**src/rtl/mips_pkg.sv**
```systemverilog
// Shared definitions for the MIPS pipeline M/W stages.
package mips_pkg;

    typedef enum logic [1:0] {
        IDLE = 2'd0,
        BUSY = 2'd1,
        DONE = 2'd2
    } memState_t;

    localparam logic [31:0] BUS_ERR_DATA = 32'h0;
    localparam logic [1:0]  ALIGN_MASK   = 2'b11;

    function automatic logic isWordAligned(input logic [31:0] addr);
        return (addr[1:0] & ALIGN_MASK) == 2'b00;
    endfunction

endpackage

```
**src/rtl/mux2x1.sv**
```systemverilog
// Generic 2:1 multiplexer, sel=1 picks d1.
module mux2x1 #(
    parameter int W = 32
) (
    input  logic [W-1:0] d0,
    input  logic [W-1:0] d1,
    input  logic         sel,
    output logic [W-1:0] y
);
    assign y = sel ? d1 : d0;
endmodule

```
**src/rtl/mem_wb_stage.sv**
```systemverilog
// M-stage data-memory access over a req/ack handshake with timeout, plus the
// MEM/WB register. StallM holds the upstream pipeline while the access runs.
module mem_wb_stage
    import mips_pkg::*;
#(
    parameter int TIMEOUT_CYCLES = 16,
    parameter int CNT_W          = 5
) (
    input  logic        clk,
    input  logic        rst,
    input  logic        RegWriteM,
    input  logic        MemtoRegM,
    input  logic        MemWriteM,
    input  logic [31:0] ALUOutM,
    input  logic [31:0] WriteDataM,
    input  logic [4:0]  WriteRegM,
    output logic        dmem_req,
    output logic        dmem_we,
    output logic [31:0] dmem_addr,
    output logic [31:0] dmem_wdata,
    input  logic [31:0] dmem_rdata,
    input  logic        dmem_ack,
    output logic        StallM,
    output logic        RegWriteW,
    output logic [4:0]  WriteRegW,
    output logic [31:0] ResultW,
    output logic        AlignErr,
    output logic        BusErr
);

    memState_t        state, stateNext;
    logic [CNT_W-1:0] cnt;
    logic             lRegWrite, lMemtoReg;
    logic [4:0]       lWriteReg;
    logic [31:0]      lAluOut, rdataCap, doneResult;
    logic             memOp, aligned, timeout;

    assign memOp   = MemtoRegM | MemWriteM;
    assign aligned = isWordAligned(ALUOutM);
    assign timeout = (cnt == CNT_W'(TIMEOUT_CYCLES - 1));

    always_comb begin
        stateNext = state;
        StallM    = 1'b0;
        case (state)
            IDLE: if (memOp && aligned) begin
                StallM    = 1'b1;
                stateNext = BUSY;
            end
            BUSY: begin
                StallM = 1'b1;
                if (dmem_ack || timeout) stateNext = DONE;
            end
            DONE:    stateNext = IDLE;
            default: stateNext = IDLE;
        endcase
    end

    mux2x1 #(.W(32)) u_resMux (
        .d0 (lAluOut),
        .d1 (rdataCap),
        .sel(lMemtoReg),
        .y  (doneResult)
    );

    always_ff @(posedge clk or posedge rst) begin
        if (rst) begin
            state      <= IDLE;
            cnt        <= '0;
            dmem_req   <= 1'b0;
            dmem_we    <= 1'b0;
            dmem_addr  <= '0;
            dmem_wdata <= '0;
            lRegWrite  <= 1'b0;
            lMemtoReg  <= 1'b0;
            lWriteReg  <= '0;
            lAluOut    <= '0;
            rdataCap   <= '0;
            RegWriteW  <= 1'b0;
            WriteRegW  <= '0;
            ResultW    <= '0;
            AlignErr   <= 1'b0;
            BusErr     <= 1'b0;
        end else begin
            state <= stateNext;
            case (state)
                IDLE: begin
                    if (!memOp) begin
                        RegWriteW <= RegWriteM;
                        WriteRegW <= WriteRegM;
                        ResultW   <= ALUOutM;
                    end else if (!aligned) begin
                        // Misaligned access is squashed without touching the bus
                        AlignErr  <= 1'b1;
                        RegWriteW <= 1'b0;
                    end else begin
                        dmem_addr  <= ALUOutM;
                        dmem_wdata <= WriteDataM;
                        dmem_we    <= MemWriteM & ~MemtoRegM;
                        dmem_req   <= 1'b1;
                        cnt        <= '0;
                        lRegWrite  <= RegWriteM;
                        lMemtoReg  <= MemtoRegM;
                        lWriteReg  <= WriteRegM;
                        lAluOut    <= ALUOutM;
                        RegWriteW  <= 1'b0;
                    end
                end
                BUSY: begin
                    RegWriteW <= 1'b0;
                    cnt       <= cnt + CNT_W'(1);
                    if (dmem_ack) begin
                        rdataCap <= dmem_rdata;
                        dmem_req <= 1'b0;
                    end else if (timeout) begin
                        // Abandon the access: no write-back, known data
                        rdataCap  <= BUS_ERR_DATA;
                        lRegWrite <= 1'b0;
                        dmem_req  <= 1'b0;
                        BusErr    <= 1'b1;
                    end
                end
                DONE: begin
                    RegWriteW <= lRegWrite;
                    WriteRegW <= lWriteReg;
                    ResultW   <= doneResult;
                end
                default: ;
            endcase
        end
    end

endmodule
```
**config.mk**
```make
export PLATFORM = ihp-sg13g2
export DESIGN_NAME = mem_wb_stage
export DESIGN_NICKNAME = d
export VERILOG_FILES = /design/src/rtl/mips_pkg.sv /design/src/rtl/mux2x1.sv /design/src/rtl/mem_wb_stage.sv
export SDC_FILE = /design/constraint.sdc
export NUM_CORES = 1
export LEC_CHECK = 0
export BUFFER_PORTS_ARGS = -buffer_cell sg13g2_buf_4
export CAP_MARGIN = 20
export CORE_MARGIN = 20
export CORE_UTILIZATION = 48
export CTS_BUF_LIST = sg13g2_buf_8
export DETAILED_ROUTE_END_ITERATION = 10
export GPL_TIMING_DRIVEN = 0
export PLACE_DENSITY = 0.79
export SLEW_MARGIN = 30
export SYNTH_ARGS = -nofsm -noshare
export SYNTH_HDL_FRONTEND = slang
export SYNTH_SLANG_ARGS = --single-unit
```
**constraint.sdc**
```tcl
create_clock -name clk -period 3 [get_ports clk]
set_clock_uncertainty 0.05 [all_clocks]
set_input_delay 0.15 -clock clk [delete_from_list [all_inputs] [get_ports clk]]
set_output_delay 0.15 -clock clk [all_outputs]
set_load 0.02 [all_outputs]
```
==> results.py, run 1 <==
metrics = {
    "final_layout": {
        "syn2layout_area_growth_pct": 49.64,
        "layout_commonest_cell": "buf_4",
        "finalNonFillerCells": 932,
        "final_cell_mix": "220 x buf_4, 152 x dfrbpq_1, 100 x mux2_1, 79 x dlygate4sd3_1",
        "nets": 1033,
        "final_util": 0.7379,
        "antenna_cells": 0,
        "drive_gt1_frac": 0.3251,
    },
    "routing": {
        "via_per_inst": 6.046,
        "wirelength_um": 31830,
        "drt-pass1-iter-count": 4,
        "vias": 5635,
        "drtIter0Drc": 262,
        "wire_per_inst_um": 34.15,
        "ant_nets": 0,
        "drc": 0,
    },
    "sta": {
        "rsz0062_at_grt": "false",
        "fin_ws_ns": 1.193,
        "relSlewSlack": 0.8393,
        "setup_viol": 0,
        "drv_slew": 0,
        "drv_fanout": 1,
        "max_freq_ghz": 0.5536,
        "worstMarginPinSlew_ns": 0.4029,
        "hold_viol": 0,
        "post-route-min-period_ns": 1.807,
        "setup_tns_ns": 0,
        "final.period_utilization": 0.6022,
    },
    "clock_network": {
        "cts-root-buf": "buf_8",
        "htree_levels": 5,
        "cts_setup_buffers": 0,
        "cts_buffer_depth": 3,
        "clkLatencyLatePin_ns": 0.30,
        "postCtsHoldBufs": 68,
        "clock-sinks": 152,
        "cts_tree": "built",
        "cts_buffers": 49,
        "clk_pin_slew_ns": 0.03,
        "cts_resized": 0,
    },
    "power": {
        "power.density_nw_per_um2": 402.6,
        "total_power_mw": 7.294,
        "power.leakage_nw": 594.5,
        "ir_drop_uv": 4250,
    },
    "global_routing": {
        "gr-total-overflow": 0,
        "grt_max_degree": 17,
        "grt_most_used_layer": "Metal2",
        "antenna_found_initial": 0,
        "grt_pass1_wl_um": 46660,
        "grt_use_metal4": 0.003291,
        "grt_util_metal3": 0.1533,
        "use_metal2": 0.2850,
        "grt_use_total": 0.1065,
        "grt_pass1_vias": 5954,
    },
    "setup_path": {
        "required_ns": 3.13,
        "r2r_cells": 10,
        "startpoint_type": "register",
        "crit_arrival_ns": 1.94,
        "endpoint_kind": "register",
        "crit_type": "register to register",
        "path_max_fanout": 8,
    },
    "synth": {
        "ys_warn_count": 1,
        "seq_area_frac_synth": 0.6152,
        "synth-seq-cells": 152,
        "syn_inst": 524,
        "synth.distinct_cells": 25,
        "synth_nets": 631,
        "synth_area_um2": 12110,
        "avgSynthCellArea_um2": 23.10,
    },
    "die": {
        "start_util": 0.4931,
        "rows": 41,
        "io_pins": 214,
        "fp.dieW_um": 198.8,
        "core_area_um2": 24550,
        "die_y_um": 198.8,
        "die_area_um2": 39530,
        "nWellTaps": 0,
    },
    "placed_design": {
        "dp_hpwl_um": 23810,
        "pre_cts_ws_ns": 1.193,
        "routabilityCongestion": 0.5450,
        "port_buffers": 213,
        "dp_cells": 796,
    },
    "outcome": {
        "status": "finished with violations",
        "violations": "fanout limit",
    },
    "worst_hold_path": {
        "min_delay_path_depth": 3,
        "hp-class": "input port to register",
    },
    "job": {
        "cap_viol_max_count": 0,
    },
}
stage by stage:
step                      hold slack (ns)  cell area, um2
after global placement             0.2250           15200
after CTS                        0.001663           17940
final                             0.01678           18120
after detailed placement           0.2285           15630
after global routing           0.00002087           18120
after floorplan                    0.1812           12110
flip-flops by register name (all words and copies together) (netlist names), 2 cells and up:
name	count
ResultW	32
dmem_wdata	32
lAluOut	32
rdataCap	32
WriteRegW	5
cnt	5
lWriteReg	5
state	2
final cells by class:
type                            instances  area (um2)
Sequential cell                       152        7446
Fill cell                             995        6434
Timing Repair Buffer                  351        4810
Multi-Input combinational cell        328        4026
Clock buffer                           49        1156
Buffer                                 40       609.6
Clock inverter                          8       43.55
Inverter                                4       23.59
per-layer routing:
| metal | vias to the layer above | part of all wire | wire length (um) |
|---|---|---|---|
| Metal1 | 2803 | - | - |
| Metal2 | 2679 | 0.54 | 17320 |
| Metal3 | 151 | 0.41 | 13060 |
| Metal4 | 2 | 0.045 | 1424 |
| Metal5 | - | 0.00057 | 18 |
critical path, cell delays in order (launching register included):
cell and delay (ns):
dfrbpq_1 0.19, buf_8 0.07, buf_1 0.17, nor2_1 0.09, nand3_1 0.06, buf_2 0.09
buf_8 0.08, buf_1 0.25, buf_8 0.16, buf_1 0.24, mux2_1 0.22
logic make-up (layout without fill, tap and decap cells):
family | after synthesis | count (layout) | synth area share
compound gates | 122 | 122 | 0.1072
buf+inv | 44 | 452 | 0.05231
flops | 152 | 152 | 0.6152
mux | 100 | 100 | 0.1499
simple gates | 106 | 106 | 0.07540
cell usage after synthesis:
library cell | number | area share
buf_8 | 15 | 0.029
nor3_1 | 1 | 0.00075
mux2_1 | 100 | 0.15
buf_1 | 5 | 0.0030
and2_1 | 35 | 0.026
nand3_1 | 7 | 0.0052
a22oi_1 | 38 | 0.034
buf_2 | 13 | 0.0097
dfrbpq_1 | 152 | 0.62
or4_1 | 2 | 0.0024
nor4_2 | 1 | 0.0018
or3_2 | 1 | 0.0012
nand2b_1 | 4 | 0.0030
nor2_1 | 6 | 0.0036
a21o_1 | 34 | 0.036
or2_1 | 3 | 0.0022
inv_2 | 1 | 0.00060
nor2b_1 | 2 | 0.0015
a21oi_1 | 4 | 0.0030
nor2b_2 | 1 | 0.0010
buf_4 | 7 | 0.0084
o21ai_1 | 46 | 0.034
nor2_2 | 2 | 0.0018
inv_1 | 3 | 0.0013
nand2_1 | 41 | 0.025
where the power goes:
group	total (mW)	internal, mW	switching (mW)
registers	3.79	3.54	0.249
clock network	1.84	1.20	0.640
logic	1.67	0.937	0.730
total	7.29	5.68	1.62
path summary, 6_finish.rpt:
kind                            slack [ns]                      end                     from
min in group asynchronous             0.24     state[1]$_DFFE_PP0P_                      rst
max in group asynchronous             1.96  ResultW[23]$_DFFE_PP0P_                      rst
worst max register to register        1.19  lAluOut[14]$_DFFE_PP0P_     state[1]$_DFFE_PP0P_
worst max-delay path                  1.19  lAluOut[14]$_DFFE_PP0P_     state[1]$_DFFE_PP0P_
worst min-delay path                  0.02  rdataCap[3]$_DFFE_PP0P_            dmem_rdata[3]
worst min register to register        0.23  ResultW[26]$_DFFE_PP0P_  ResultW[26]$_DFFE_PP0P_
Power figures use the tool's default switching activity.
==> inputs of run 2 (changes only) <==
Clock period 3 ns to 1.5 ns, I/O delays scaled along.
==> run 2 against run 1 <==
  * The run still ends with fanout limit unresolved
  * Non-clock buffer count is 26 higher
  * Utilization increased by 1.8 points
  * Final area increased by 2.5%
  * Worst setup slack got worse by 1.1 ns
  * Hold slack gained 0.031 ns
  * First-iteration DRC count grew 3.8%
  * Sequential cell count is the same
  * Largest cell class unchanged
  * Clock power grew 100%
  * Register-to-register slack worse by 1.1 ns
  * Global-route usage is 0.35 points higher
  * Critical endpoint is now lAluOut[4]$_DFFE_PP0P_
==> results.py, run 2 (synthesis gave the netlist of run 1 again) <==
metrics = {
    "placed_design": {
        "port_buffers": 213,
        "routabilityCongestion": 0.5508,
        "dp_hpwl_um": 23410,
    },
    "power": {
        "ir_drop_uv": 15280,
        "total_power_mw": 14.70,
        "power.leakage_nw": 582.4,
        "power.density_nw_per_um2": 792.0,
    },
    "sta": {
        "hold_viol": 0,
        "drv_slew": 0,
        "setup_viol": 0,
        "worstMarginPinSlew_ns": 0.3772,
        "relSlewSlack": 0.8496,
        "final.period_utilization": 0.9623,
        "max_freq_ghz": 0.6928,
        "post-route-min-period_ns": 1.443,
        "rsz0062_at_grt": "false",
        "setup_tns_ns": 0,
        "drv_fanout": 1,
    },
    "routing": {
        "via_per_inst": 5.991,
        "drc": 0,
        "wire_per_inst_um": 34.27,
        "drt-pass1-iter-count": 4,
        "ant_nets": 0,
        "vias": 5739,
        "wirelength_um": 32830,
        "drtIter0Drc": 272,
    },
    "clock_network": {
        "clkLatencyLatePin_ns": 0.31,
        "cts_setup_buffers": 0,
        "cts-root-buf": "buf_8",
        "clock-sinks": 152,
        "cts_tree": "built",
        "cts_buffer_depth": 3,
        "htree_levels": 5,
        "cts_buffers": 49,
        "clk_pin_slew_ns": 0.03,
    },
    "global_routing": {
        "grt_pass1_vias": 6112,
        "grt_max_degree": 17,
        "grt_pass1_wl_um": 48350,
        "gr-total-overflow": 0,
        "grt_use_total": 0.1100,
        "antenna_found_initial": 0,
    },
    "final_layout": {
        "antenna_cells": 0,
        "multi_input_area_um2": 4030,
        "layout_commonest_cell": "buf_4",
        "syn2layout_area_growth_pct": 53.37,
        "nets": 1059,
        "regArea_um2": 7446,
        "final_cell_mix": "223 x buf_4, 152 x dfrbpq_1, 104 x dlygate4sd3_1, 100 x mux2_1, 64 x buf_8",
        "drive_gt1_frac": 0.3246,
        "nFillCells": 939,
    },
    "setup_path": {
        "required_ns": 1.63,
        "path_max_fanout": 8,
        "r2r_cells": 10,
        "crit_arrival_ns": 1.57,
        "startpoint_type": "input port",
        "endpoint_kind": "register",
        "crit_type": "input port to register",
    },
    "die": {
        "fp.dieW_um": 198.8,
        "start_util": 0.4931,
        "io_pins": 214,
        "rows": 41,
        "die_y_um": 198.8,
        "core_area_um2": 24550,
        "die_area_um2": 39530,
        "nWellTaps": 0,
    },
    "outcome": {
        "status": "finished with violations",
        "violations": "fanout limit",
    },
    "job": {
        "cap_viol_max_count": 0,
    },
    "worst_hold_path": {
        "hp-class": "input port to register",
        "min_delay_path_depth": 4,
    },
}
[run 2: cell types whose count changed in the layout (fill, tap and decap cells not counted), sizes merged]
cell / before / now
buf: 361 / 362
dlygate4sd3: 79 / 104
[run 2: worst max-delay path, stage by stage]
cell and delay (ns):
dlygate4sd3_1 0.37, buf_4 0.09, or2_1 0.11, buf_2 0.10, nand3_1 0.06, buf_2 0.09
buf_8 0.09, buf_4 0.14, buf_8 0.10, buf_2 0.15, mux2_1 0.20
[run 2: layer usage]
layer	wire, um	share of wire	global-route usage
Metal5	0	0	0
Metal4	771	0.023	0.003064
Metal3	12800	0.39	0.1526
Metal2	19250	0.59	0.3023
[run 2: cell type report]
type / count / area share
plain buffers: 40 / 0.03283
inverters: 4 / 0.001564
clock inverters: 8 / 0.002345
clock buffers: 49 / 0.06225
flip-flops and latches: 152 / 0.4011
repair buffers: 377 / 0.2829
multi-input cells: 328 / 0.2170
[run 2: worst paths after layout]
| path | start | endpoint | slack [ns] |
|---|---|---|---|
| worst min-delay path | MemWriteM | RegWriteW$_DFFE_PP0P_ | 0.05 |
| worst max register to register | state[1]$_DFFE_PP0P_ | lAluOut[4]$_DFFE_PP0P_ | 0.08 |
| min in group asynchronous | rst | rdataCap[21]$_DFFE_PP0P_ | 0.25 |
| worst max-delay path | MemtoRegM | lAluOut[4]$_DFFE_PP0P_ | 0.06 |
| worst min register to register | ResultW[15]$_DFFE_PP0P_ | ResultW[15]$_DFFE_PP0P_ | 0.23 |
| max in group asynchronous | rst | dmem_wdata[25]$_DFFE_PP0P_ | 0.39 |
[run 2: report_power, final]
part,internal (mW),switching (mW)
Sequential,7.07,0.532
Combinational,1.91,1.49
Clock,2.40,1.29
Total,11.4,3.31
[run 2: timing repair]
item                       4_1_cts  5_1_grt
setup endpoints to repair       32       30
hold buffers                   104        0
hold endpoints to repair       140        0
pin swaps                        0        0
resized for setup                7        3
[run 2: metrics by stage]
step / hold slack, ns / setup WS [ns] / cell area (um2) / utilization / std cells
floorplan: 0.1062 / 0.5040 / 12110 / - / 524
global placement: 0.1983 / 0.1556 / 15200 / 0.6193 / 737
detailed placement: 0.2020 / -0.2935 / 15640 / 0.6370 / 797
CTS: 0.02350 / 0.01610 / 18550 / 0.7558 / 958
global route: 0.03854 / 0.008717 / 18570 / 0.7563 / 958
finish: 0.04773 / 0.05657 / 18570 / 0.7563 / 958
==> inputs of run 3 (changes only) <==
Settings changed: PLACE_DENSITY 0.79 to 0.89.
==> run 3 against run 2 <==
  * The flow still finishes with violations (fanout limit)
  * Final area about the same
  * Global-route usage up 0.67 points
  * Hold slack better by 0.0051 ns
  * Via count up 3.4%
  * Clock power about the same
  * Die area unchanged
  * Critical path depth down 1
  * Worst setup slack worse by 0.031 ns
  * Critical endpoint is now lAluOut[22]$_DFFE_PP0P_
  * Largest power group unchanged
==> results.py, run 3 (synthesis gave the netlist of run 1 again) <==
metrics = {
    "placed_design": {
        "pre_cts_ws_ns": -0.2724,
        "dp_hpwl_um": 24610,
        "dp_cells": 797,
        "routabilityCongestion": 0.5655,
        "port_buffers": 213,
    },
    "clock_network": {
        "cts_buffer_depth": 3,
        "cts_tree": "built",
        "clkLatencyLatePin_ns": 0.30,
        "clock-sinks": 152,
        "cts_buffers": 49,
        "clk_pin_slew_ns": 0.03,
        "cts-root-buf": "buf_8",
        "htree_levels": 5,
    },
    "global_routing": {
        "gr-total-overflow": 0,
        "antenna_found_initial": 0,
        "grt_pass1_vias": 6142,
        "grt_use_total": 0.1166,
        "grt_max_degree": 17,
        "grt_pass1_wl_um": 50720,
    },
    "worst_hold_path": {
        "min_delay_path_depth": 3,
        "holdPathEnd": "ResultW[0]$_DFFE_PP0P_",
        "hp-class": "input port to register",
        "hold_start": "ALUOutM[0]",
    },
    "routing": {
        "vias": 5934,
        "drtIter0Drc": 394,
        "wirelength_um": 34580,
        "routed-wl-metal4_um": 1443,
        "wire_per_inst_um": 36.10,
        "ant_nets": 0,
        "wl_metal3_um": 13100,
        "drc": 0,
        "wl_metal2_um": 20040,
        "via_per_inst": 6.194,
        "drt-pass1-iter-count": 5,
    },
    "sta": {
        "max_freq_ghz": 0.6782,
        "final.period_utilization": 0.9831,
        "setup_viol": 0,
        "post-route-min-period_ns": 1.475,
        "drv_fanout": 1,
        "whs_ns": 0.05287,
        "worstMarginPinSlew_ns": 0.4280,
        "hold_viol": 0,
        "fin_ws_ns": 0.02541,
        "setup_tns_ns": 0,
        "drv_slew": 0,
        "relSlewSlack": 0.8293,
    },
    "setup_path": {
        "crit_type": "register to register",
        "startpoint_type": "register",
        "path_max_fanout": 8,
        "max_stage_delay_ns": 0.18,
        "timing.rr.end": "lAluOut[22]$_DFFE_PP0P_",
        "path_cells": "buf_8 -> buf_2 -> nor2_2 -> nand3_1 -> buf_2 -> buf_8 -> buf_4 -> buf_8 -> buf_4 -> mux2_1",
        "required_ns": 1.63,
        "path_common_cell": "buf_8",
        "r2r_start": "state[1]$_DFFE_PP0P_",
        "ff2ff_setup_slack_ns": 0.03,
        "r2r_cells": 10,
        "path_buf_inv": 7,
        "cpLargestDelayFamily": "buffers and inverters",
        "endpoint_kind": "register",
        "crit_arrival_ns": 1.60,
        "cp_slowest_cell": "dfrbpq_1",
    },
    "die": {
        "rows": 41,
        "io_pins": 214,
        "die_y_um": 198.8,
        "fp.dieW_um": 198.8,
        "die_area_um2": 39530,
        "nWellTaps": 0,
        "start_util": 0.4931,
        "core_area_um2": 24550,
    },
    "outcome": {
        "violations": "fanout limit",
        "status": "finished with violations",
    },
    "power": {
        "power.density_nw_per_um2": 793.2,
        "ir_drop_uv": 8148,
        "netSwitchingPower_mw": 3.342,
        "p_sw_frac": 0.2268,
        "power.leakage_nw": 589.8,
        "p_int_mw": 11.39,
        "comb_power_share": 0.234,
        "power_frac_clock": 0.250,
        "total_power_mw": 14.74,
        "seq_power_share": 0.516,
    },
    "final_layout": {
        "final_cell_mix": "226 x buf_4, 152 x dfrbpq_1, 103 x dlygate4sd3_1, 100 x mux2_1, 64 x buf_8",
        "antenna_cells": 0,
        "syn2layout_area_growth_pct": 53.48,
        "nets": 1059,
        "drive_gt1_frac": 0.3278,
        "finalNonFillerCells": 958,
        "layout_commonest_cell": "buf_4",
    },
    "job": {
        "cap_viol_max_count": 0,
    },
}
[run 3: worst max-delay path by stage]
stage / end / slack (ns) / cells after the start / from
finish: lAluOut[22]$_DFFE_PP0P_ / 0.03 / 10 / state[1]$_DFFE_PP0P_
global route: lAluOut[22]$_DFFE_PP0P_ / -0.004 / 10 / state[1]$_DFFE_PP0P_
CTS: lAluOut[9]$_DFFE_PP0P_ / 0.005 / 10 / state[1]$_DFFE_PP0P_
detailed placement: lAluOut[18]$_DFFE_PP0P_ / -0.27 / 10 / state[1]$_DFFE_PP0P_
global placement: dmem_wdata[15]$_DFFE_PP0P_ / 0.16 / 2 / rst
floorplan: AlignErr$_DFFE_PP0P_ / 0.50 / 1 / rst
[run 3: per-stage QoR]
| stage | utilization | instance area [um2] |
|---|---|---|
| finish | 0.7568 | 18580 |
| global route | 0.7568 | 18580 |
| CTS | 0.7553 | 18540 |
| detailed placement | 0.6370 | 15640 |
| global placement | 0.6193 | 15200 |
| floorplan | - | 12110 |
[run 3: cell type report]
class | count | area, um2
clock inverters | 8 | 43.55
inverters | 4 | 29.03
repair buffers | 377 | 5265
flip-flops and latches | 152 | 7446
clock buffers | 49 | 1156
multi-input cells | 328 | 4030
fillers | 888 | 5969
plain buffers | 40 | 609.6
[run 3: power by group through the flow]
stage	combinational, mW	sequential [mW]	clock [mW]
after floorplan	1.25	7.89	0
after global placement	3.05	7.55	0
after detailed placement	3.20	7.62	0
after CTS	3.41	7.59	3.69
after global routing	3.65	7.70	3.88
final	3.44	7.60	3.69
[run 3: per-layer routing]
layer | GRT usage | share of wire | up-vias
Metal5 | 0 | 0 | -
Metal3 | 0.1526 | 0.38 | 202
Metal1 | - | - | 2853
Metal4 | 0.004198 | 0.042 | 0
Metal2 | 0.3317 | 0.58 | 2879
[run 3: worst register-to-register path, stage delays in order (launching register included)]
cell      delay, ns
dfrbpq_1       0.18
buf_8          0.08
buf_2          0.12
nor2_2         0.09
nand3_1        0.14
buf_2          0.13
buf_8          0.08
buf_4          0.12
buf_8          0.10
buf_4          0.11
mux2_1         0.16
[run 3: timing repair]
| item | CTS | global route |
|---|---|---|
| setup buffers | 0 | 1 |
| pin swaps | 0 | 1 |
| resized for setup | 8 | 7 |
| endpoints found under the setup margin | 41 | 59 |
| endpoints found under the hold margin | 140 | 0 |
| gates cloned | 0 | 0 |
| hold buffers | 103 | 0 |
